This run uses the ASAP7 PDK with modified .lib files. The gates' delay, capacitance and power values were changed, so the results differ from those of the original ASAP7. The other PDK files (.lef, .gds, wire RC) are unchanged.

<file path="src/rtl/seg_serial_rx.sv">
// Receive side of the SEGLED serial link: deserialises a frame, latches it on PEN, flags bad lengths.
// Optional glyph-to-hex decode outputs are enabled by defining SEG_RX_DECODE_EN.
module seg_serial_rx #(
  parameter int WIDTH       = 64,
  parameter int SYNC_STAGES = 2,
  parameter int CNT_W       = 16
) (
  input  logic               clk,
  input  logic               rst_n,
  input  logic               SEGLED_CLK,
  input  logic               SEGLED_DO,
  input  logic               SEGLED_PEN,
  input  logic               SEGLED_CLR,
  output logic [WIDTH-1:0]   pattern,
  output logic               frame_valid,
  output logic               frame_err,
  output logic [CNT_W-1:0]   frame_cnt,
`ifdef SEG_RX_DECODE_EN
  output logic [WIDTH/2-1:0] data,
  output logic [WIDTH/8-1:0] digit_ok,
`endif
  output logic               busy
);

  localparam int BW = $clog2(WIDTH + 2);
  localparam logic [BW-1:0] CNT_FULL = BW'(WIDTH);
  localparam logic [BW-1:0] CNT_OVR  = BW'(WIDTH + 1);

  typedef enum logic [1:0] {ST_IDLE = 2'd0, ST_SHIFT = 2'd1, ST_COMMIT = 2'd2} state_t;

  logic [SYNC_STAGES-1:0] clk_sync_r, do_sync_r, pen_sync_r, clr_sync_r;
  logic                   clk_d_r, pen_d_r;
  logic                   clk_rise_s, pen_rise_s, clr_n_s, do_s;
  logic [WIDTH-1:0]       shreg_r, pattern_r;
  logic [BW-1:0]          bit_cnt_r, bit_cnt_nxt_s;
  logic [CNT_W-1:0]       frame_cnt_r;
  logic                   frame_valid_r, frame_err_r, busy_r;
  state_t                 state_r;

  // Synchronisers for all four link inputs plus edge-detect delay flops
  always_ff @(posedge clk or negedge rst_n) begin
    if (!rst_n) begin
      clk_sync_r <= '0;
      do_sync_r  <= '0;
      pen_sync_r <= '0;
      clr_sync_r <= '0;
      clk_d_r    <= 1'b0;
      pen_d_r    <= 1'b0;
    end else begin
      clk_sync_r <= {clk_sync_r[SYNC_STAGES-2:0], SEGLED_CLK};
      do_sync_r  <= {do_sync_r[SYNC_STAGES-2:0], SEGLED_DO};
      pen_sync_r <= {pen_sync_r[SYNC_STAGES-2:0], SEGLED_PEN};
      clr_sync_r <= {clr_sync_r[SYNC_STAGES-2:0], SEGLED_CLR};
      clk_d_r    <= clk_sync_r[SYNC_STAGES-1];
      pen_d_r    <= pen_sync_r[SYNC_STAGES-1];
    end
  end

  // Edge strobes and the saturating bit counter's next value
  always_comb begin
    do_s       = do_sync_r[SYNC_STAGES-1];
    clr_n_s    = clr_sync_r[SYNC_STAGES-1];
    clk_rise_s = clk_sync_r[SYNC_STAGES-1] & ~clk_d_r;
    pen_rise_s = pen_sync_r[SYNC_STAGES-1] & ~pen_d_r;
    if (clk_rise_s && (bit_cnt_r != CNT_OVR)) begin
      bit_cnt_nxt_s = bit_cnt_r + 1'b1;
    end else begin
      bit_cnt_nxt_s = bit_cnt_r;
    end
  end

  // Frame FSM: shift, commit or reject on the strobe, clear on CLR
  always_ff @(posedge clk or negedge rst_n) begin
    if (!rst_n) begin
      state_r       <= ST_IDLE;
      shreg_r       <= '0;
      bit_cnt_r     <= '0;
      pattern_r     <= '0;
      frame_cnt_r   <= '0;
      frame_valid_r <= 1'b0;
      frame_err_r   <= 1'b0;
      busy_r        <= 1'b0;
    end else begin
      frame_valid_r <= 1'b0;
      frame_err_r   <= 1'b0;
      if (!clr_n_s) begin
        state_r   <= ST_IDLE;
        shreg_r   <= '0;
        bit_cnt_r <= '0;
        busy_r    <= 1'b0;
      end else begin
        if (clk_rise_s) begin
          shreg_r <= {shreg_r[WIDTH-2:0], do_s};
        end
        case (state_r)
          ST_IDLE, ST_SHIFT: begin
            bit_cnt_r <= bit_cnt_nxt_s;
            if (pen_rise_s) begin
              state_r <= ST_COMMIT;
              busy_r  <= 1'b0;
            end else if (clk_rise_s) begin
              state_r <= ST_SHIFT;
              busy_r  <= 1'b1;
            end else begin
              state_r <= state_r;
              busy_r  <= busy_r;
            end
          end
          ST_COMMIT: begin
            if (bit_cnt_r == CNT_FULL) begin
              pattern_r     <= shreg_r;
              frame_valid_r <= 1'b1;
              frame_cnt_r   <= frame_cnt_r + 1'b1;
            end else begin
              frame_err_r <= 1'b1;
            end
            // A bit arriving during the commit cycle starts the next frame
            if (clk_rise_s) begin
              bit_cnt_r <= BW'(1);
              state_r   <= ST_SHIFT;
              busy_r    <= 1'b1;
            end else begin
              bit_cnt_r <= '0;
              state_r   <= ST_IDLE;
              busy_r    <= 1'b0;
            end
          end
          default: begin
            state_r   <= ST_IDLE;
            bit_cnt_r <= '0;
            busy_r    <= 1'b0;
          end
        endcase
      end
    end
  end

  assign pattern     = pattern_r;
  assign frame_valid = frame_valid_r;
  assign frame_err   = frame_err_r;
  assign frame_cnt   = frame_cnt_r;
  assign busy        = busy_r;

`ifdef SEG_RX_DECODE_EN
  // Returns {recognised, nibble} for an active-low {g..a} glyph
  function automatic logic [4:0] glyph_decode(input logic [6:0] seg_n);
    logic [6:0] seg;
    seg = ~seg_n;
    case (seg)
      7'h3F:   glyph_decode = {1'b1, 4'h0};
      7'h06:   glyph_decode = {1'b1, 4'h1};
      7'h5B:   glyph_decode = {1'b1, 4'h2};
      7'h4F:   glyph_decode = {1'b1, 4'h3};
      7'h66:   glyph_decode = {1'b1, 4'h4};
      7'h6D:   glyph_decode = {1'b1, 4'h5};
      7'h7D:   glyph_decode = {1'b1, 4'h6};
      7'h07:   glyph_decode = {1'b1, 4'h7};
      7'h7F:   glyph_decode = {1'b1, 4'h8};
      7'h6F:   glyph_decode = {1'b1, 4'h9};
      7'h77:   glyph_decode = {1'b1, 4'hA};
      7'h7C:   glyph_decode = {1'b1, 4'hB};
      7'h39:   glyph_decode = {1'b1, 4'hC};
      7'h5E:   glyph_decode = {1'b1, 4'hD};
      7'h79:   glyph_decode = {1'b1, 4'hE};
      7'h71:   glyph_decode = {1'b1, 4'hF};
      default: glyph_decode = {1'b0, 4'h0};
    endcase
  endfunction

  logic [WIDTH/2-1:0] data_r;
  logic [WIDTH/8-1:0] digit_ok_r;

  // Decoded view of the committed pattern, one cycle behind it
  always_ff @(posedge clk or negedge rst_n) begin
    if (!rst_n) begin
      data_r     <= '0;
      digit_ok_r <= '0;
    end else begin
      for (int k = 0; k < WIDTH / 8; k++) begin
        {digit_ok_r[k], data_r[4*k +: 4]} <= glyph_decode(pattern_r[8*k +: 7]);
      end
    end
  end

  assign data     = data_r;
  assign digit_ok = digit_ok_r;
`endif

endmodule

</file>
<file path="config.mk">
export PLATFORM = asap7
export DESIGN_NAME = seg_serial_rx
export DESIGN_NICKNAME = d
export VERILOG_FILES = /design/src/rtl/seg_serial_rx.sv
export SDC_FILE = /design/constraint.sdc
export NUM_CORES = 1
export LEC_CHECK = 0
export ABC_AREA = 1
export BC_NLDM_LIB_FILES = /design/modified/asap7sc7p5t_AO_RVT_FF_nldm_211120.lib /design/modified/asap7sc7p5t_INVBUF_RVT_FF_nldm_220122.lib /design/modified/asap7sc7p5t_OA_RVT_FF_nldm_211120.lib /design/modified/asap7sc7p5t_SIMPLE_RVT_FF_nldm_211120.lib /design/modified/asap7sc7p5t_SEQ_RVT_FF_nldm_220123.lib
export BUFFER_PORTS_ARGS = -buffer_cell BUFx4_ASAP7_75t_R
export CELL_PAD_IN_SITES_DETAIL_PLACEMENT = 0
export CELL_PAD_IN_SITES_GLOBAL_PLACEMENT = 1
export CORE_MARGIN = 0.75
export CORE_UTILIZATION = 43
export CORNER = BC
export CTS_CLUSTER_DIAMETER = 8
export DETAILED_ROUTE_END_ITERATION = 8
export GPL_TIMING_DRIVEN = 1
export PLACE_DENSITY = 0.87
export SLEW_MARGIN = 15
export SYNTH_ARGS = -nofsm -noshare
export SYNTH_HDL_FRONTEND = slang
export SYNTH_SLANG_ARGS = --single-unit
</file>
<file path="constraint.sdc">
# times in ps, capacitances in fF
create_clock -name clk -period 113 [get_ports clk]
set_clock_uncertainty 15 [all_clocks]
set_input_delay 11.3 -clock clk [delete_from_list [all_inputs] [get_ports clk]]
set_output_delay 11.3 -clock clk [all_outputs]
set_load 2 [all_outputs]
</file>
<file path="asap7_excerpts/config.mk">
# From asap7/config.mk (excerpt)
# A value set with ?= is a default, which the design's own settings replace.
export DONT_USE_CELLS          = *x1p*_ASAP7* *xp*_ASAP7*
export DONT_USE_CELLS          += SDF* ICG*
export IO_PLACER_H             ?= M4
export IO_PLACER_V             ?= M5
export PLACE_DENSITY ?= 0.60
export MIN_ROUTING_LAYER       ?= M2
export MIN_CLK_ROUTING_LAYER   ?= M4
export MAX_ROUTING_LAYER       ?= M7
</file>
<file path="asap7_excerpts/tech.lef">
# From asap7/lef/asap7_tech_1x_201209.lef (excerpt)
LAYER M2
  TYPE ROUTING ;
  DIRECTION HORIZONTAL ;
  WIDTH 0.018 ;
  PITCH 0.045 0.036 ;
END M2
LAYER M3
  TYPE ROUTING ;
  DIRECTION VERTICAL ;
  PITCH 0.036 ;
  WIDTH 0.018 ;
END M3
LAYER M4
  TYPE ROUTING ;
  DIRECTION HORIZONTAL ;
  PITCH 0.048 ;
  WIDTH 0.024 ;
END M4
LAYER M5
  TYPE ROUTING ;
  DIRECTION VERTICAL ;
  PITCH 0.048 ;
  WIDTH 0.024 ;
END M5
LAYER M6
  TYPE ROUTING ;
  DIRECTION HORIZONTAL ;
  PITCH 0.064 ;
  WIDTH 0.032 ;
END M6
LAYER M7
  TYPE ROUTING ;
  DIRECTION VERTICAL ;
  PITCH 0.064 ;
  WIDTH 0.032 ;
  TYPE ROUTING ;
  DIRECTION VERTICAL ;
END M7
# From asap7/lef/asap7sc7p5t_28_R_1x_220121a.lef (excerpt)
SITE asap7sc7p5t
  CLASS CORE ;
  SIZE 0.054 BY 0.270 ;
END asap7sc7p5t
</file>
<file path="asap7_excerpts/setRC.tcl">
# From asap7/setRC.tcl (excerpt)
# Resistance in kohm and capacitance in fF, per um of wire. Final timing uses extracted values instead.
set_layer_rc -layer M2 -resistance 4.62311E-02 -capacitance 1.84542E-01
set_layer_rc -layer M3 -resistance 3.63251E-02 -capacitance 1.53955E-01
set_layer_rc -layer M4 -resistance 2.03083E-02 -capacitance 1.89434E-01
set_layer_rc -layer M5 -resistance 1.93005E-02 -capacitance 1.71593E-01
set_layer_rc -layer M6 -resistance 1.18619E-02 -capacitance 1.76146E-01
set_layer_rc -layer M7 -resistance 1.25311E-02 -capacitance 1.47030E-01
set_wire_rc -signal -resistance 3.23151E-02 -capacitance 1.73323E-01
set_wire_rc -clock -resistance 5.13971E-02 -capacitance 1.44549E-01
</file>
<file path="asap7_excerpts/modified/cells.lib">
/* modified .lib (not the original values) */
/* An excerpt, not the whole library; the values are the modified ones that the flow read. It holds,
   for a selection of cell families, the type with the most total area after synthesis of the first
   run. Some cells of the worst setup path after synthesis of the first run are included. Delay
   tables are given for some arcs of that path, cut to the rows and columns near its slews and
   loads. Further tables are examples, with their first few index points only. All files have the
   units and conditions of the first. Everything else is left out. */
/* /design/modified/asap7sc7p5t_AO_RVT_FF_nldm_211120.lib (modified) */
library (asap7sc7p5t_AO_RVT_FF_nldm_211120) {
  delay_model : table_lookup;
  capacitive_load_unit (1,ff);
  leakage_power_unit : "1pW";
  time_unit : "1ps";
  voltage_unit : "1V";
  nom_voltage : 0.77;
  lu_table_template (delay_template_7x7_x1) {
    variable_1 : input_net_transition;
    variable_2 : total_output_net_capacitance;
  }
  cell (AO21x1_ASAP7_75t_R) {
    area : 0.08748;
    leakage_power () {
      value : 70.533;
    }
    pin (Y) {
      direction : output;
      function : "(A1 * A2) + (B)";
      timing () {
        related_pin : "A1";
        timing_sense : positive_unate;
        timing_type : combinational;
        cell_rise (delay_template_7x7_x1) {
          index_1 ("5, 10");
          index_2 ("0.72, 1.44, 2.88");
          values ( \
            "10.3366, 12.2435, 15.659", \
            "11.0726, 12.9826, 16.3936" \
          );
        }
      }
    }
    pin (A1) {
      direction : input;
      capacitance : 0.564207;
    }
    pin (A2) {
      direction : input;
      capacitance : 0.577097;
    }
    pin (B) {
      direction : input;
      capacitance : 0.577361;
    }
  }
}
/* /design/modified/asap7sc7p5t_INVBUF_RVT_FF_nldm_220122.lib (modified) */
library (asap7sc7p5t_INVBUF_RVT_FF_nldm_211120) {
  lu_table_template (delay_template_7x7_x1) {
    variable_1 : input_net_transition;
    variable_2 : total_output_net_capacitance;
  }
  power_lut_template (power_template_7x7_x1) {
    variable_1 : input_transition_time;
    variable_2 : total_output_net_capacitance;
  }
  cell (BUFx2_ASAP7_75t_R) {
    area : 0.0729;
    leakage_power () {
      value : 87.8484;
    }
    pin (Y) {
      direction : output;
      function : "A";
    }
    pin (A) {
      direction : input;
      capacitance : 0.473174;
    }
  }
  cell (BUFx3_ASAP7_75t_R) {
    area : 0.08748;
    pin (Y) {
      direction : output;
      function : "A";
      timing () {
        related_pin : "A";
        timing_sense : positive_unate;
        timing_type : combinational;
        cell_rise (delay_template_7x7_x1) {
          index_1 ("5, 10");
          index_2 ("5.76, 11.52");
          values ( \
            "9.37773, 12.4603", \
            "10.2454, 13.3235" \
          );
        }
      }
    }
    pin (A) {
      direction : input;
      capacitance : 0.568681;
    }
  }
  cell (INVx1_ASAP7_75t_R) {
    area : 0.04374;
    leakage_power () {
      value : 20.222;
    }
    pin (Y) {
      direction : output;
      function : "!A";
      timing () {
        related_pin : "A";
        timing_sense : negative_unate;
        timing_type : combinational;
        cell_rise (delay_template_7x7_x1) {
          index_1 ("10, 20");
          index_2 ("1.44, 2.88, 5.76");
          values ( \
            "6.75476, 9.69291, 15.5446", \
            "8.89704, 12.3772, 18.232" \
          );
        }
      }
      internal_power () {
        related_pin : "A";
        rise_power (power_template_7x7_x1) {
          index_1 ("5, 10, 20");
          index_2 ("0.72, 1.44");
          values ( \
            "0.110841, 0.114156", \
            "0.106721, 0.108716", \
            "0.10816, 0.10894" \
          );
        }
      }
    }
    pin (A) {
      direction : input;
      capacitance : 0.512787;
    }
  }
}
/* /design/modified/asap7sc7p5t_OA_RVT_FF_nldm_211120.lib (modified) */
library (asap7sc7p5t_OA_RVT_FF_nldm_211120) {
  lu_table_template (delay_template_7x7_x1) {
    variable_1 : input_net_transition;
    variable_2 : total_output_net_capacitance;
  }
  cell (OA21x2_ASAP7_75t_R) {
    area : 0.10206;
    leakage_power () {
      value : 74.5876;
    }
    pin (Y) {
      direction : output;
      function : "(A1 * B) + (A2 * B)";
      timing () {
        related_pin : "A1";
        timing_sense : positive_unate;
        timing_type : combinational;
        cell_rise (delay_template_7x7_x1) {
          index_1 ("5, 10, 20");
          index_2 ("1.44, 2.88");
          values ( \
            "8.83686, 10.2666", \
            "9.66258, 11.0927", \
            "11.2457, 12.6611" \
          );
        }
      }
    }
    pin (A1) {
      direction : input;
      capacitance : 0.445217;
    }
    pin (A2) {
      direction : input;
      capacitance : 0.466913;
    }
    pin (B) {
      direction : input;
      capacitance : 0.458151;
    }
  }
}
/* /design/modified/asap7sc7p5t_SIMPLE_RVT_FF_nldm_211120.lib (modified) */
library (asap7sc7p5t_SIMPLE_RVT_FF_nldm_250407) {
  lu_table_template (delay_template_7x7) {
    variable_1 : input_net_transition;
    variable_2 : total_output_net_capacitance;
  }
  power_lut_template (power_template_7x7) {
    variable_1 : input_transition_time;
    variable_2 : total_output_net_capacitance;
  }
  cell (AND3x1_ASAP7_75t_R) {
    area : 0.08748;
    cell_leakage_power : 36.1101;
    leakage_power () {
      value : 36.1101;
    }
    pin (Y) {
      direction : output;
      function : "(A * B * C)";
      timing () {
        related_pin : "A";
        timing_sense : positive_unate;
        timing_type : combinational;
        cell_rise (delay_template_7x7) {
          index_1 ("5, 10");
          index_2 ("0.72, 1.44");
          values ( \
            "15.2327, 17.7084", \
            "16.4471, 18.909" \
          );
        }
      }
    }
    pin (A) {
      direction : input;
      capacitance : 0.483458;
    }
    pin (B) {
      direction : input;
      capacitance : 0.453211;
    }
    pin (C) {
      direction : input;
      capacitance : 0.477609;
    }
  }
  cell (NAND2x1_ASAP7_75t_R) {
    area : 0.08748;
    cell_leakage_power : 42.3532;
    leakage_power () {
      value : 42.3532;
    }
    pin (Y) {
      direction : output;
      function : "(!A) + (!B)";
      timing () {
        related_pin : "B";
        timing_sense : negative_unate;
        timing_type : combinational;
        cell_fall (delay_template_7x7) {
          index_1 ("10, 20");
          index_2 ("2.88, 5.76, 11.52");
          values ( \
            "7.74648, 11.8404, 19.9811", \
            "9.67666, 13.9827, 22.1271" \
          );
        }
      }
      internal_power () {
        related_pin : "B";
        rise_power (power_template_7x7) {
          index_1 ("5, 10, 20");
          index_2 ("0.72, 1.44");
          values ( \
            "0.214963, 0.235024", \
            "0.196059, 0.213464", \
            "0.189376, 0.199788" \
          );
        }
      }
    }
    pin (A) {
      direction : input;
      capacitance : 1.15451;
    }
    pin (B) {
      direction : input;
      capacitance : 1.15619;
    }
  }
  cell (NOR2x1_ASAP7_75t_R) {
    area : 0.08748;
    cell_leakage_power : 26.6063;
    leakage_power () {
      value : 26.6063;
    }
    pin (Y) {
      direction : output;
      function : "(!A * !B)";
    }
    pin (A) {
      direction : input;
      capacitance : 0.980496;
    }
    pin (B) {
      direction : input;
      capacitance : 0.993771;
    }
  }
  cell (NOR3x2_ASAP7_75t_R) {
    area : 0.2916;
    pin (Y) {
      direction : output;
      function : "(!A * !B * !C)";
      timing () {
        related_pin : "A";
        timing_sense : negative_unate;
        timing_type : combinational;
        cell_rise (delay_template_7x7) {
          index_1 ("10, 20, 40");
          index_2 ("1.44, 2.88, 5.76");
          values ( \
            "5.44059, 6.81779, 9.4476", \
            "6.58451, 8.39215, 11.3802", \
            "8.09929, 10.3993, 14.2279" \
          );
        }
      }
    }
    pin (A) {
      direction : input;
      capacitance : 2.61042;
    }
    pin (B) {
      direction : input;
      capacitance : 2.5519;
    }
    pin (C) {
      direction : input;
      capacitance : 2.36869;
    }
  }
  cell (TIEHIx1_ASAP7_75t_R) {
    area : 0.04374;
    cell_leakage_power : 0.752416;
    leakage_power () {
      value : 0.752416;
    }
    pin (H) {
      direction : output;
      function : "1";
    }
  }
  cell (XOR2x2_ASAP7_75t_R) {
    area : 0.16038;
    cell_leakage_power : 132.485;
    leakage_power () {
      value : 132.485;
    }
    pin (Y) {
      direction : output;
      function : "(A * !B) + (!A * B)";
      timing () {
        related_pin : "A";
        timing_sense : non_unate;
        timing_type : combinational;
        cell_rise (delay_template_7x7) {
          index_1 ("5, 10");
          index_2 ("1.44, 2.88");
          values ( \
            "18.0726, 20.0952", \
            "19.2206, 21.2465" \
          );
        }
      }
    }
    pin (A) {
      direction : input;
      capacitance : 0.806619;
    }
    pin (B) {
      direction : input;
      capacitance : 0.876209;
    }
  }
}
/* /design/modified/asap7sc7p5t_SEQ_RVT_FF_nldm_220123.lib (modified) */
library (asap7sc7p5t_SEQ_RVT_FF_nldm_220123) {
  lu_table_template (delay_template_7x7) {
    variable_1 : input_net_transition;
    variable_2 : total_output_net_capacitance;
  }
  power_lut_template (passive_power_template_7x1) {
    variable_1 : input_transition_time;
  }
  cell (DFFASRHQNx1_ASAP7_75t_R) {
    area : 0.37908;
    leakage_power () {
      value : 158.257;
    }
    pin (QN) {
      direction : output;
      function : "IQN";
      timing () {
        related_pin : "CLK";
        timing_sense : non_unate;
        timing_type : rising_edge;
        cell_rise (delay_template_7x7) {
          index_1 ("5, 10");
          index_2 ("2.88, 5.76");
          values ( \
            "32.4138, 39.1884", \
            "33.4834, 40.2566" \
          );
        }
      }
    }
    pin (CLK) {
      direction : input;
      capacitance : 0.39749;
      internal_power () {
        when : "(!D * !RESETN * !SETN * !QN)";
        rise_power (passive_power_template_7x1) {
          index_1 ("5, 10");
          values ( \
            "0.26091, 0.257135" \
          );
        }
      }
    }
    pin (D) {
      direction : input;
      capacitance : 0.492509;
    }
    pin (RESETN) {
      direction : input;
      capacitance : 0.634298;
    }
    pin (SETN) {
      direction : input;
      capacitance : 0.919923;
    }
    ff (IQN,IQNN) {
      clear : "!SETN";
      clocked_on : "CLK";
      next_state : "!D";
      preset : "!RESETN";
    }
  }
}
</file>
# results with the modified .lib
Cells and area after synthesis of the first run, for the excerpt's cell types
Instances and area: DFFASRHQNx1 (count 165, area of all instances 62.548 um^2); NAND2x1 (count 102, area of all instances 8.923 um^2); INVx1 (count 175, area of all instances 7.654 um^2); OA21x2 (count 67, area of all instances 6.838 um^2); AND3x1 (count 66, area of all instances 5.774 um^2); AO21x1 (count 64, area of all instances 5.599 um^2); NOR2x1 (count 45, area of all instances 3.937 um^2); BUFx2 (count 38, area of all instances 2.770 um^2); XOR2x2 (count 6, area of all instances 0.962 um^2); NOR3x2 (count 1, area of all instances 0.292 um^2); BUFx3 (count 3, area of all instances 0.262 um^2); TIEHIx1 (count 1, area of all instances 0.044 um^2); types not in the excerpt (11) (count 54, area of all instances 6.794 um^2); total (count 787, area of all instances 112.397 um^2).

Slew, load and delay along the worst setup path after synthesis of the first run
Ideal clock, no wire load.

Path type: register -> register. Launch clock arrival: 0.0 ps.

Arcs: DFFASRHQNx1 (pins CLK -> QN, edge in and out rise -> rise, slew at the input 0.0 ps, load 4.04 fF, cell delay 34.1 ps); INVx2 (pins A -> Y, edge in and out rise -> fall, slew at the input 23.8 ps, load 5.44 fF, cell delay 11.1 ps); NOR3x2 (pins A -> Y, edge in and out fall -> rise, slew at the input 14.0 ps, load 4.75 fF, cell delay 9.3 ps); INVx1 (pins A -> Y, edge in and out rise -> fall, slew at the input 14.3 ps, load 0.78 fF, cell delay 5.2 ps); OAI21x1 (pins A2 -> Y, edge in and out fall -> rise, slew at the input 5.9 ps, load 0.57 fF, cell delay 4.2 ps); BUFx3 (pins A -> Y, edge in and out rise -> rise, slew at the input 5.3 ps, load 9.04 fF, cell delay 11.2 ps); NAND2x1 (pins B -> Y, edge in and out rise -> fall, slew at the input 12.2 ps, load 3.17 fF, cell delay 8.6 ps); INVx1 (pins A -> Y, edge in and out fall -> rise, slew at the input 12.5 ps, load 3.12 fF, cell delay 10.8 ps); OA21x2 (pins A1 -> Y, edge in and out rise -> rise, slew at the input 16.2 ps, load 0.49 fF, cell delay 9.7 ps).

Arrival time: 104.2 ps. Required time: 87.9 ps. Slack: -16.2 ps.

# results with the modified .lib
==> results.md, run 1 <==
- The run finished, with violations left.
- The final reports fail on negative setup slack.
- The die is 17.7 um tall.
- The number of levels in the clock H-tree is 4.
- After layout, the minimum clock period comes to 124 ps.
- Together, buffers and inverters on the worst path number 3.
- The core region is 257 um2.
- The maximum vdd drop is 9.24 mV.
- The endpoint required time on the critical path is 120 ps.
- The register bit total from synthesis is 165.
- The global-route wire length before repair is 3.50 mm.
- Summed over all nets, the half-perimeter wirelength after detailed placement is 1.44 mm.
- The count of distinct cell types in the synthesized netlist is 23.
- The count of pins on the block boundary is 89.
- The number of fillers in the final layout is 1283.
- The area share of the largest cell type after synthesis is 0.556.
- Along the worst path, the maximum fanout reaches 8.
- The cell with the most instances after synthesis is INVx1.
- A synthesized cell averages 0.143 um2.
- At the end of the flow the core is filled with cells to 0.607.
- The count of non-filler cells in the finished layout is 1313.
- The final-stage net count is 1189.
- The initial standard-cell utilization of the core is 0.437.
- The longest clock path from root to sink contains 2 buffers.
- The detailed router finished its first iteration with 129 violations.
- The leakage power is 0.0808 uW.
- Walking the worst path, the cells encountered are BUFx3, NOR3x2, NAND3x2, BUFx6f, BUFx12f, NAND2x2, OA21x2.
- Of all cell types, the one taking the most synthesized area is DFFASRHQNx1.
- The worst setup path category is reg -> reg.
- Before antenna repair, the detailed router went through 3 iterations.
- Setup repair after global routing could not meet its margin everywhere.
- Of the synthesized area, sequential elements account for 0.556.
- In the post-route analysis, the smallest setup slack over all paths is -10.7 ps.
- The min-delay analysis places its worst path in the category in -> reg.
- Detailed routing inserted a total of 7830 vias.
- The total clock sinks is 165.
- In this design, the stage delay of the slowest critical-path cell is 29 ps.
- The total global routing track utilization is 0.0873.
- After global routing the overflow that remains totals 0.
- Setup violations remaining at the end of the flow were counted as 110.
- After detailed routing, the average wire length per cell comes to 1.65 um.
- The worst slew margin relative to its limit is 0.835.
- The power density over the cells is 16800 mW/mm2.
- The clock-pin slew on the worst setup and hold paths is 9 ps.
- The number of standard cells after synthesis is 787.
- The routability-driven placement congestion ratio is 0.526.
- The total number of yosys warnings is 1.
- The fraction of layout instances using a drive strength above 1 is 0.357.
- For the pin with the worst max-slew slack, the measured transition is 52.8 ps.
- The clock latency on the worst-skew pair is 33 ps.
- The worst setup slack after placement is -5.69 ps.
- The tool flagged a number of max-cap violations equal to 0.
- The top flip-flop cell by instance count after synthesis is DFFASRHQNx1.
- The kind of capture point of the worst setup path is a flop.
- 0 antenna diodes ended up in the layout.
- From synthesis to final layout, the design area changed by 39.0%.
- The tree is rooted in a BUFx4.
- The final wirelength is 2.16 mm.
- The count of buffers from port buffering is 88.
- In this run the horizontal extent of the chip is 17.7 um.
- The maximum number of pins on one net before global-route repair is 42.
- The top cell family by delay on the critical path is buffers and inverters.
- The cell area that synthesis handed to floorplanning was 112 um2.
- Using the TritonRoute via totals, the vias-per-cell ratio works out to 5.96.
- The share of the clock period used by the worst path is 1.09.
- The largest individual stage delay along the critical path comes from the cell DFFASRHQNx1.
- The via count of the first global-routing pass came to 7350.
- Yosys attributes the largest share of cell area to DFFASRHQNx1 56%, NAND2x1 7.9%, INVx1 6.8%.
- The detailed-route DRC error count is 0.
- The commonest cells after synthesis are 175 x INVx1, 165 x DFFASRHQNx1, 102 x NAND2x1.
- The final max-slew violation count is 0.
- In this run, placement finished with an instance count of 1194.
- Data arrives at the worst endpoint at 130 ps.
- The residual antenna-violating net count after detailed routing is 0.
- The count of standard-cell rows is 59.
- The maximum clock rate is 8090 MHz.
- The critical path startpoint category is a flop.
- The number of failing hold endpoints at the final stage came to 0.
- TritonCTS built the clock tree.
- The area of the die is 312 um2.
- Counting flops with an async set or reset pin after synthesis yields a share of 1.00.
- In this run, CTS created clock tree buffers numbering 17.
[metrics by stage]
step / total power [uW] / hold slack (ps) / instance area (um2) / TNS, ps
floorplan: 1120 / -15.5 / 120 / -598
global placement: 1190 / -1.46 / 137 / -56.8
detailed placement: 1190 / -1.44 / 137 / -103
CTS: 2630 / 1.82 / 152 / -395
global route: 2720 / 1.53 / 156 / -932
finish: 2620 / 2.65 / 156 / -574
[worst paths after layout]
check / cells after the start / end / slack, ps / start
min in group asynchronous: 6 / pattern[53]$_DFFE_PN0P_ / 4 / rst_n
worst max register to register: 7 / pattern[1]$_DFFE_PN0P_ / -11 / clr_sync_r[1]$_DFF_PN0_
max in group asynchronous: 7 / pattern[27]$_DFFE_PN0P_ / 36 / rst_n
worst max-delay path: 7 / pattern[1]$_DFFE_PN0P_ / -11 / clr_sync_r[1]$_DFF_PN0_
worst min register to register: 1 / clr_sync_r[1]$_DFF_PN0_ / 6 / clr_sync_r[0]$_DFF_PN0_
worst min-delay path: 7 / clr_sync_r[0]$_DFF_PN0_ / 3 / SEGLED_CLR
[registers in the layout (all words and copies together), names as in the netlist]
register and count:
pen_d_r 1, do_sync_r 2, shreg_r 64, pen_sync_r 2
clk_sync_r 2, state_r 2, bit_cnt_r 7, clk_d_r 1
frame_err 1, frame_valid 1, frame_cnt 16, pattern 64
clr_sync_r 2
[repair_timing]
action / in CTS / in global routing
resized for setup: 80 / 56
cloned: 7 / 0
hold buffers: 29 / 0
setup buffers: 26 / 30
endpoints found under the hold margin: 169 / 0
pin swaps: 11 / 9
setup endpoints to repair: 137 / 157
[cells by family after synthesis]
logic type,share of synthesized area
AOI/OAI and AO/OA,0.150
xor gates and xnor gates,0.00999
buffers and inverters,0.0966
DFF,0.556
other,0.000389
and+or+nand+nor,0.187
[where the power goes]
part / total (uW) / leakage (uW) / switching [uW] / internal, uW
combinational: 232 / 0.0628 / 172 / 59.9
sequential: 980 / 0.0138 / 5.66 / 974
clock: 1410 / 0.00418 / 793 / 619
total: 2620 / 0.0808 / 971 / 1650
[area by class of cell]
cell class              instances  area [um2]  area share
clock buffers                  18        3.60      0.0231
clock inverters                13        2.26      0.0145
inverters                     178        8.38      0.0537
multi-input cells             402        41.2       0.264
flip-flops and latches        165        62.5       0.400
well taps                     118        3.44      0.0220
tie cells                     165        7.22      0.0462
repair buffers                254        27.5       0.176
[cells in the final DEF (no fill, tap or decap), types with 2 or more instances in the layout]
| master | instances |
|---|---|
| DFFASRHQNx1 | 165 |
| TIEHIx1 | 165 |
| INVx1 | 152 |
| BUFx3 | 92 |
| BUFx4 | 76 |
| NAND2x1 | 75 |
| OA21x2 | 67 |
| AND3x1 | 65 |
| AO21x1 | 64 |
| NOR2x1 | 39 |
| BUFx6f | 31 |
| BUFx2 | 29 |
| NAND2x2 | 27 |
| OAI21x1 | 27 |
| INVx2 | 16 |
| BUFx10 | 16 |
| BUFx12f | 14 |
| BUFx4f | 13 |
| INVx3 | 7 |
| NOR2x2 | 7 |
| AOI21x1 | 7 |
| XOR2x2 | 6 |
| INVx4 | 5 |
| NAND3x1 | 4 |
| INVx6 | 4 |
| NOR3x2 | 3 |
| NOR3x1 | 3 |
| INVx5 | 3 |
| AND2x2 | 2 |
| OAI22x1 | 2 |
| CKINVDCx6p67 | 2 |
| CKINVDCx5p33 | 2 |
[routing by layer]
metal | wire length, um | vias to the layer above | track usage | share of wire
M1 | - | 3022 | - | -
M2 | 809 | 4361 | 0.199 | 0.37
M3 | 1140 | 382 | 0.184 | 0.53
M4 | 164 | 65 | 0.0222 | 0.076
M5 | 49 | 0 | 0.0221 | 0.023
M6 | 0 | 0 | 0 | 0
M7 | 0 | - | 0 | 0
[worst reg2reg max path: cells and delay by family, from the launching register on]
| kind | cells | stage delay, ps |
|---|---|---|
| flops | 1 | 29 |
| compound gates | 1 | 9 |
| buf+inv | 3 | 35 |
| simple gates | 3 | 26 |
No activity file was read; power rests on OpenSTA's default activity.
==> inputs of run 2 (changes only) <==
--- a/config.mk
+++ b/config.mk
@@ -11,13 +11,14 @@
 export CELL_PAD_IN_SITES_DETAIL_PLACEMENT = 0
 export CELL_PAD_IN_SITES_GLOBAL_PLACEMENT = 1
 export CORE_MARGIN = 0.75
-export CORE_UTILIZATION = 43
+export CORE_UTILIZATION = 41
 export CORNER = BC
 export CTS_CLUSTER_DIAMETER = 8
 export DETAILED_ROUTE_END_ITERATION = 8
 export GPL_TIMING_DRIVEN = 1
-export PLACE_DENSITY = 0.87
-export SLEW_MARGIN = 15
+export PLACE_DENSITY = 0.84
+export SETUP_SLACK_MARGIN = 50.0
+export SLEW_MARGIN = 5
 export SYNTH_ARGS = -nofsm -noshare
 export SYNTH_HDL_FRONTEND = slang
 export SYNTH_SLANG_ARGS = --single-unit
# results with the modified .lib
==> results.md, run 2 (synthesized netlist as in run 1, its figures left out) <==
- The placed instances occupy a cell area of 137 um2.
- The detailed-route DRC error count is 0.
- The worst setup path is captured at a flop.
- The count of buffers from port buffering is 88.
- Detailed routing placed a total of 184 um of wire on M4.
- The number of violations reported at the end of detailed-routing iteration 0 is 205.
- The checks that failed: negative setup slack.
- Detailed placement finished with a half-perimeter wire length of 1.41 mm.
- The final critical-path required period is 120 ps.
- The worst-case setup margin in the final layout is -7.20 ps.
- The library cell used most frequently in the layout, excluding fill and tap cells, is BUFx3.
- The critical path in this run is classified as reg -> reg.
- The clock latency on the worst-skew pair is 34 ps.
- Summed over all layers, the global routing overflow is 0.
- The clock passes through at most 2 buffers.
- The analysis attributes to cell leakage a power of 0.0996 uW.
- Counting the buffers created by CTS gives 17.
- The die is 18.1 um tall.
- In the global route stage, overall resource usage came out at 0.0880.
- The area growth from synthesis to final layout is 49.9%.
- The total M3 wirelength after detailed routing is 1.28 mm.
- The via count of the first global-routing pass was 7800.
- The area of the die is 326 um2.
- In the layout the commonest cells are 180 x BUFx3, 165 x DFFASRHQNx1, 165 x TIEHIx1.
- Along the worst path, the maximum fanout reaches 7.
- The run finished, with violations left.
- In the final routing, the length of wire on M2 measures 840 um.
- The final max-slew violation count was 0.
- Once placement completed, the tool counted placed cells totaling 1194.
- The final layout contains 1297 nets.
- The final wirelength is 2.36 mm.
- The maximum vdd drop is 8.34 mV.
- The transition time at the pin with the least slew margin is 47.6 ps.
- Dividing the detail-routed wire length by the instance count gives 1.65 um.
- Once layout is complete, the cells apart from fillers number 1426.
- The residual antenna-violating net count after detailed routing is 0.
- After detailed routing, the number of vias per cell comes to 5.90.
- After routing the design area is 168 um2.
- STA puts the critical path data required time at 120 ps.
- The antenna diode count is 0.
- The fraction of layout instances using a drive strength above 1 is 0.405.
- The worst slew margin relative to its limit is 0.851.
- The die is 18.1 um wide.
- The max-capacitance violation count is 0.
- Clock-pin slew was measured on the worst setup and hold paths at 8 ps.
- Dividing the final minimum period by the clock period gives 1.06.
- The tightest min-delay check is of the in -> reg type.
- The number of failing hold endpoints at the final stage came to 0.
- CTS built an H-tree with a depth of 4.
- The routed layout has 8415 vias.
- The critical path startpoint category is a flop.
- The routability-driven placement congestion ratio is 0.539.
- Entering global routing, the biggest net connects 47 pins.
- Power spread over the standard cell area amounts to 15700 mW/mm2.
- The count of standard-cell rows is 61.
- The top routing layer in use is M5.
- In this run the clock root is driven by a BUFx4.
- For this run, the top clock speed supported by timing is 8320 MHz.
- The TritonCTS clock tree is built.
- Setup repair after global routing could not meet its margin everywhere.
- The data arrival time of the critical path is 127 ps.
- The iteration count of the initial detailed-routing pass is 4.
- The clock drives 165 sinks.
- The count of pins on the block boundary is 89.
- The number of setup violations in the final report is 145.
- The first global-routing pass estimated 3.71 mm of wire.
- The initial standard-cell utilization of the core is 0.413.
- The floorplan step defined a core boundary enclosing 272 um2.
- The worst setup slack after placement is -3.07 ps.
==> run 2: path summary, 6_finish.rpt <==
kind | end | slack [ps] | start | depth (start not counted)
hold / removal | do_sync_r[0]$_DFF_PN0_ | 3 | SEGLED_DO | 7
setup / recovery | frame_cnt[0]$_DFFE_PN0P_ | -7 | bit_cnt_r[2]$_DFFE_PN0P_ | 5
hold reg to reg | clk_sync_r[1]$_DFF_PN0_ | 6 | clk_sync_r[0]$_DFF_PN0_ | 1
setup reg to reg | frame_cnt[0]$_DFFE_PN0P_ | -7 | bit_cnt_r[2]$_DFFE_PN0P_ | 5
min in group asynchronous | shreg_r[26]$_DFFE_PN0P_ | 5 | rst_n | 7
max in group asynchronous | frame_cnt[13]$_DFFE_PN0P_ | 49 | rst_n | 8
==> run 2: metal layers <==
layer  GRT usage  vias up
M4        0.0220       74
M7             0        -
M1             -     3237
M6             0        0
M3         0.187      404
M5        0.0218        0
M2         0.200     4700
==> run 2: metrics by stage <==
stage               TNS [ps]   util  hold slack [ps]  total power [uW]
finish                  -475  0.619             3.43              2640
global route            -942  0.619             2.09              2740
CTS                     -351  0.592            0.331              2640
detailed placement     -56.3  0.505            -1.45              1190
global placement       -6.23  0.505            -1.47              1190
floorplan               -598      -            -15.5              1120
==> run 2: layout make-up <==
type / count / area, um2
Sequential cell: 165 / 62.5
Clock buffer: 18 / 3.44
Inverter: 178 / 8.51
Multi-Input combinational cell: 402 / 40.9
Tap cell: 122 / 3.56
Tie cell: 165 / 7.22
Fill cell: 1293 / 104
Clock inverter: 14 / 2.48
Timing Repair Buffer: 362 / 39.8
==> run 2: power by group <==
part / switching, uW / internal (uW) / total (uW) / leakage [uW]
Sequential: 5.52 / 975 / 980 / 0.0138
Clock: 795 / 589 / 1380 / 0.00399
Combinational: 191 / 89.9 / 281 / 0.0818
==> run 2: critical path, cell delays in order, from the launching register on <==
cell and delay, ps:
DFFASRHQNx1 30, NAND2x1 12, NOR2x2 8, NAND3x2 10, BUFx6f 10, XOR2x2 19
==> run 2: what timing repair did <==
action | in CTS | in global routing
hold endpoints to repair | 169 | 0
setup buffers | 100 | 48
hold buffers | 34 | 0
pin swaps | 24 | 11
resized for setup | 179 | 48
cloned | 12 | 6
endpoints found under the setup margin | 238 | 255
==> inputs of run 3 (changes only) <==
--- a/config.mk
+++ b/config.mk
@@ -15,7 +15,7 @@
 export CORNER = BC
 export CTS_CLUSTER_DIAMETER = 8
 export DETAILED_ROUTE_END_ITERATION = 8
-export GPL_TIMING_DRIVEN = 1
+export HOLD_SLACK_MARGIN = 15.0
 export PLACE_DENSITY = 0.84
 export SETUP_SLACK_MARGIN = 50.0
 export SLEW_MARGIN = 5
# results with the modified .lib
==> results.md, run 3 (synthesized netlist as in run 1, its figures left out) <==
- The number of buffers created by CTS is 17.
- After global routing the overflow that remains totals 0.
- Setup repair after global routing could not meet its margin everywhere.
- The library cell used most frequently in the layout, excluding fill and tap cells, is BUFx3.
- The wire length per cell after detailed routing is 1.66 um.
- The number of setup violations in the final report is 142.
- For this design, the sink count on the clock tree is 165.
- The number of failing hold endpoints at the final stage is 0.
- For the finished layout, the period the worst path requires is 120 ps.
- The leakage power is 0.101 uW.
- The area growth from synthesis to final layout is 51.6%.
- The initialized floorplan defines 61 standard-cell rows.
- The run finished, with violations left.
- After detailed routing, the number of remaining DRC violations is 0.
- In the final layout, the share of cells above drive strength 1 is 0.415.
- The maximum vdd drop is 9.25 mV.
- The residual antenna-violating net count after detailed routing is 0.
- After detailed routing, the total wire length is 2.40 mm.
- The floorplan step set the die width to 18.1 um.
- In this run the deepest clock path goes through 2 buffers.
- The count of pins on the block boundary is 89.
- The clock latency on the worst-skew pair is 34 ps.
- The antenna diode count is 0.
- Entering global routing, the biggest net connects 47 pins.
- The critical path startpoint category is a flop.
- Across every metal layer, demand over resource in global routing totals 0.0881.
- After detailed routing, the number of vias per cell comes to 5.87.
- The worst slew margin relative to its limit is 0.870.
- Across the run, the number of max-cap violations was 0.
- Measured along the y axis, the die boundary spans 18.1 um.
- Data on the critical path arrives at its endpoint at 127 ps.
- Clock tree synthesis selected as its root buffer the cell BUFx4.
- The path category of the worst min-delay check is reg -> reg.
- In this run, the number of DRC markers left after iteration 0 of detailed routing was 183.
- The first detailed-routing pass took 4 iterations.
- At the worst endpoint, the required time is 119 ps.
- Along the worst path, the maximum fanout reaches 17.
- The TritonCTS clock tree is built.
- The critical path in this run is classified as reg -> reg.
- The via count of the first global-routing pass is 7820.
- The clock-pin slew on the worst setup and hold paths is 7 ps.
- The half-perimeter wire length after placement is 1.41 mm.
- The area of the die is 326 um2.
- Derived from the worst setup path, the maximum achievable clock frequency is 8310 MHz.
- The count of buffers from port buffering is 88.
- The kind of capture point of the worst setup path is a flop.
- The final reports fail on negative setup slack.
- The layout has 1291 filler cells.
- The final-stage net count is 1315.
- For this design the ratio of total power to cell area is 15600 mW/mm2.
- The tightest hold path in the finished design has a slack of 7.26 ps.
- The worst-case setup margin in the final layout is -7.28 ps.
- Measured on the finished design, the core utilization comes to 0.626.
- For this configuration, the core starts out at a cell density of 0.413.
- The final max-slew violation count is 0.
- Detailed routing placed a total of 184 um of wire on M4.
- After detailed routing, the wire length on M2 is 842 um.
- The first global-routing pass estimated 3.71 mm of wire.
- The share of the clock period used by the worst path is 1.06.
- In the layout the commonest cells are 185 x BUFx3, 165 x DFFASRHQNx1, 165 x TIEHIx1.
- At the end of routability-driven placement, the weighted congestion stood at 0.539.
- The core box area is 272 um2.
- The worst setup slack after placement is -3.07 ps.
- Detailed routing inserted a total of 8483 vias.
- The total M3 wirelength after detailed routing is 1.32 mm.
- For the pin with the worst max-slew slack, the measured transition is 41.6 ps.
- In this run the number of H-tree levels came out at 4.
## run 3: changes by cell type in the layout (fill, tap and decap cells not counted), sizes merged
| cell | change |
|---|---|
| BUF | +18 |
## run 3: metrics by stage
step / setup TNS [ps] / area [um2] / instances / power (uW)
floorplan: -598 / 120 / 951 / 1120
detailed placement: -56.3 / 137 / 1194 / 1190
finish: -438 / 170 / 1444 / 2660
global route: -936 / 170 / 1444 / 2750
global placement: -6.23 / 137 / 1194 / 1190
CTS: -351 / 162 / 1381 / 2640
## run 3: final timing paths
kind	to	slack (ps)	cells after the start	startpoint
max	pattern[32]$_DFFE_PN0P_	-7	7	bit_cnt_r[5]$_DFFE_PN0P_
min	do_sync_r[1]$_DFF_PN0_	7	1	do_sync_r[0]$_DFF_PN0_
max reg2reg	pattern[32]$_DFFE_PN0P_	-7	7	bit_cnt_r[5]$_DFFE_PN0P_
min reg2reg	do_sync_r[1]$_DFF_PN0_	7	1	do_sync_r[0]$_DFF_PN0_
max in group asynchronous	shreg_r[28]$_DFFE_PN0P_	47	9	rst_n
min in group asynchronous	shreg_r[29]$_DFFE_PN0P_	13	8	rst_n
## run 3: where the power goes
part / internal, uW / switching [uW]
clock network: 589 / 794
registers: 975 / 5.50
logic: 99.6 / 196
total: 1660 / 995
## run 3: worst max-delay path: stages (launching register included)
cell	delay [ps]
DFFASRHQNx1	30
INVx2	7
NOR3x2	9
NAND3x2	8
BUFx6f	9
BUFx12f	9
NAND2x1	6
OA21x2	9
## run 3: layout make-up
type | instances | area [um2] | area share
Clock buffer | 18 | 3.44 | 0.0202
Multi-Input combinational cell | 402 | 41.0 | 0.241
Clock inverter | 14 | 2.48 | 0.0146
Tap cell | 122 | 3.56 | 0.0209
Inverter | 178 | 8.51 | 0.0500
Tie cell | 165 | 7.22 | 0.0424
Timing Repair Buffer | 380 | 41.6 | 0.244
Sequential cell | 165 | 62.5 | 0.367
## run 3: what timing repair did
action	CTS	global route
hold buffers	43	3
endpoints found under the setup margin	238	339
gates resized for setup	179	64
pin swaps	24	12
endpoints found under the hold margin	181	13
gates cloned	12	8
setup buffers	100	52
## run 3: metal layers
metal  up-vias  part of all wire  global-route usage
M1        3273                 -                   -
M2        4719              0.35               0.200
M3         417              0.55               0.188
M4          74             0.077              0.0220
M5           0             0.024              0.0215
M6           0                 0                   0
M7           -                 0                   0
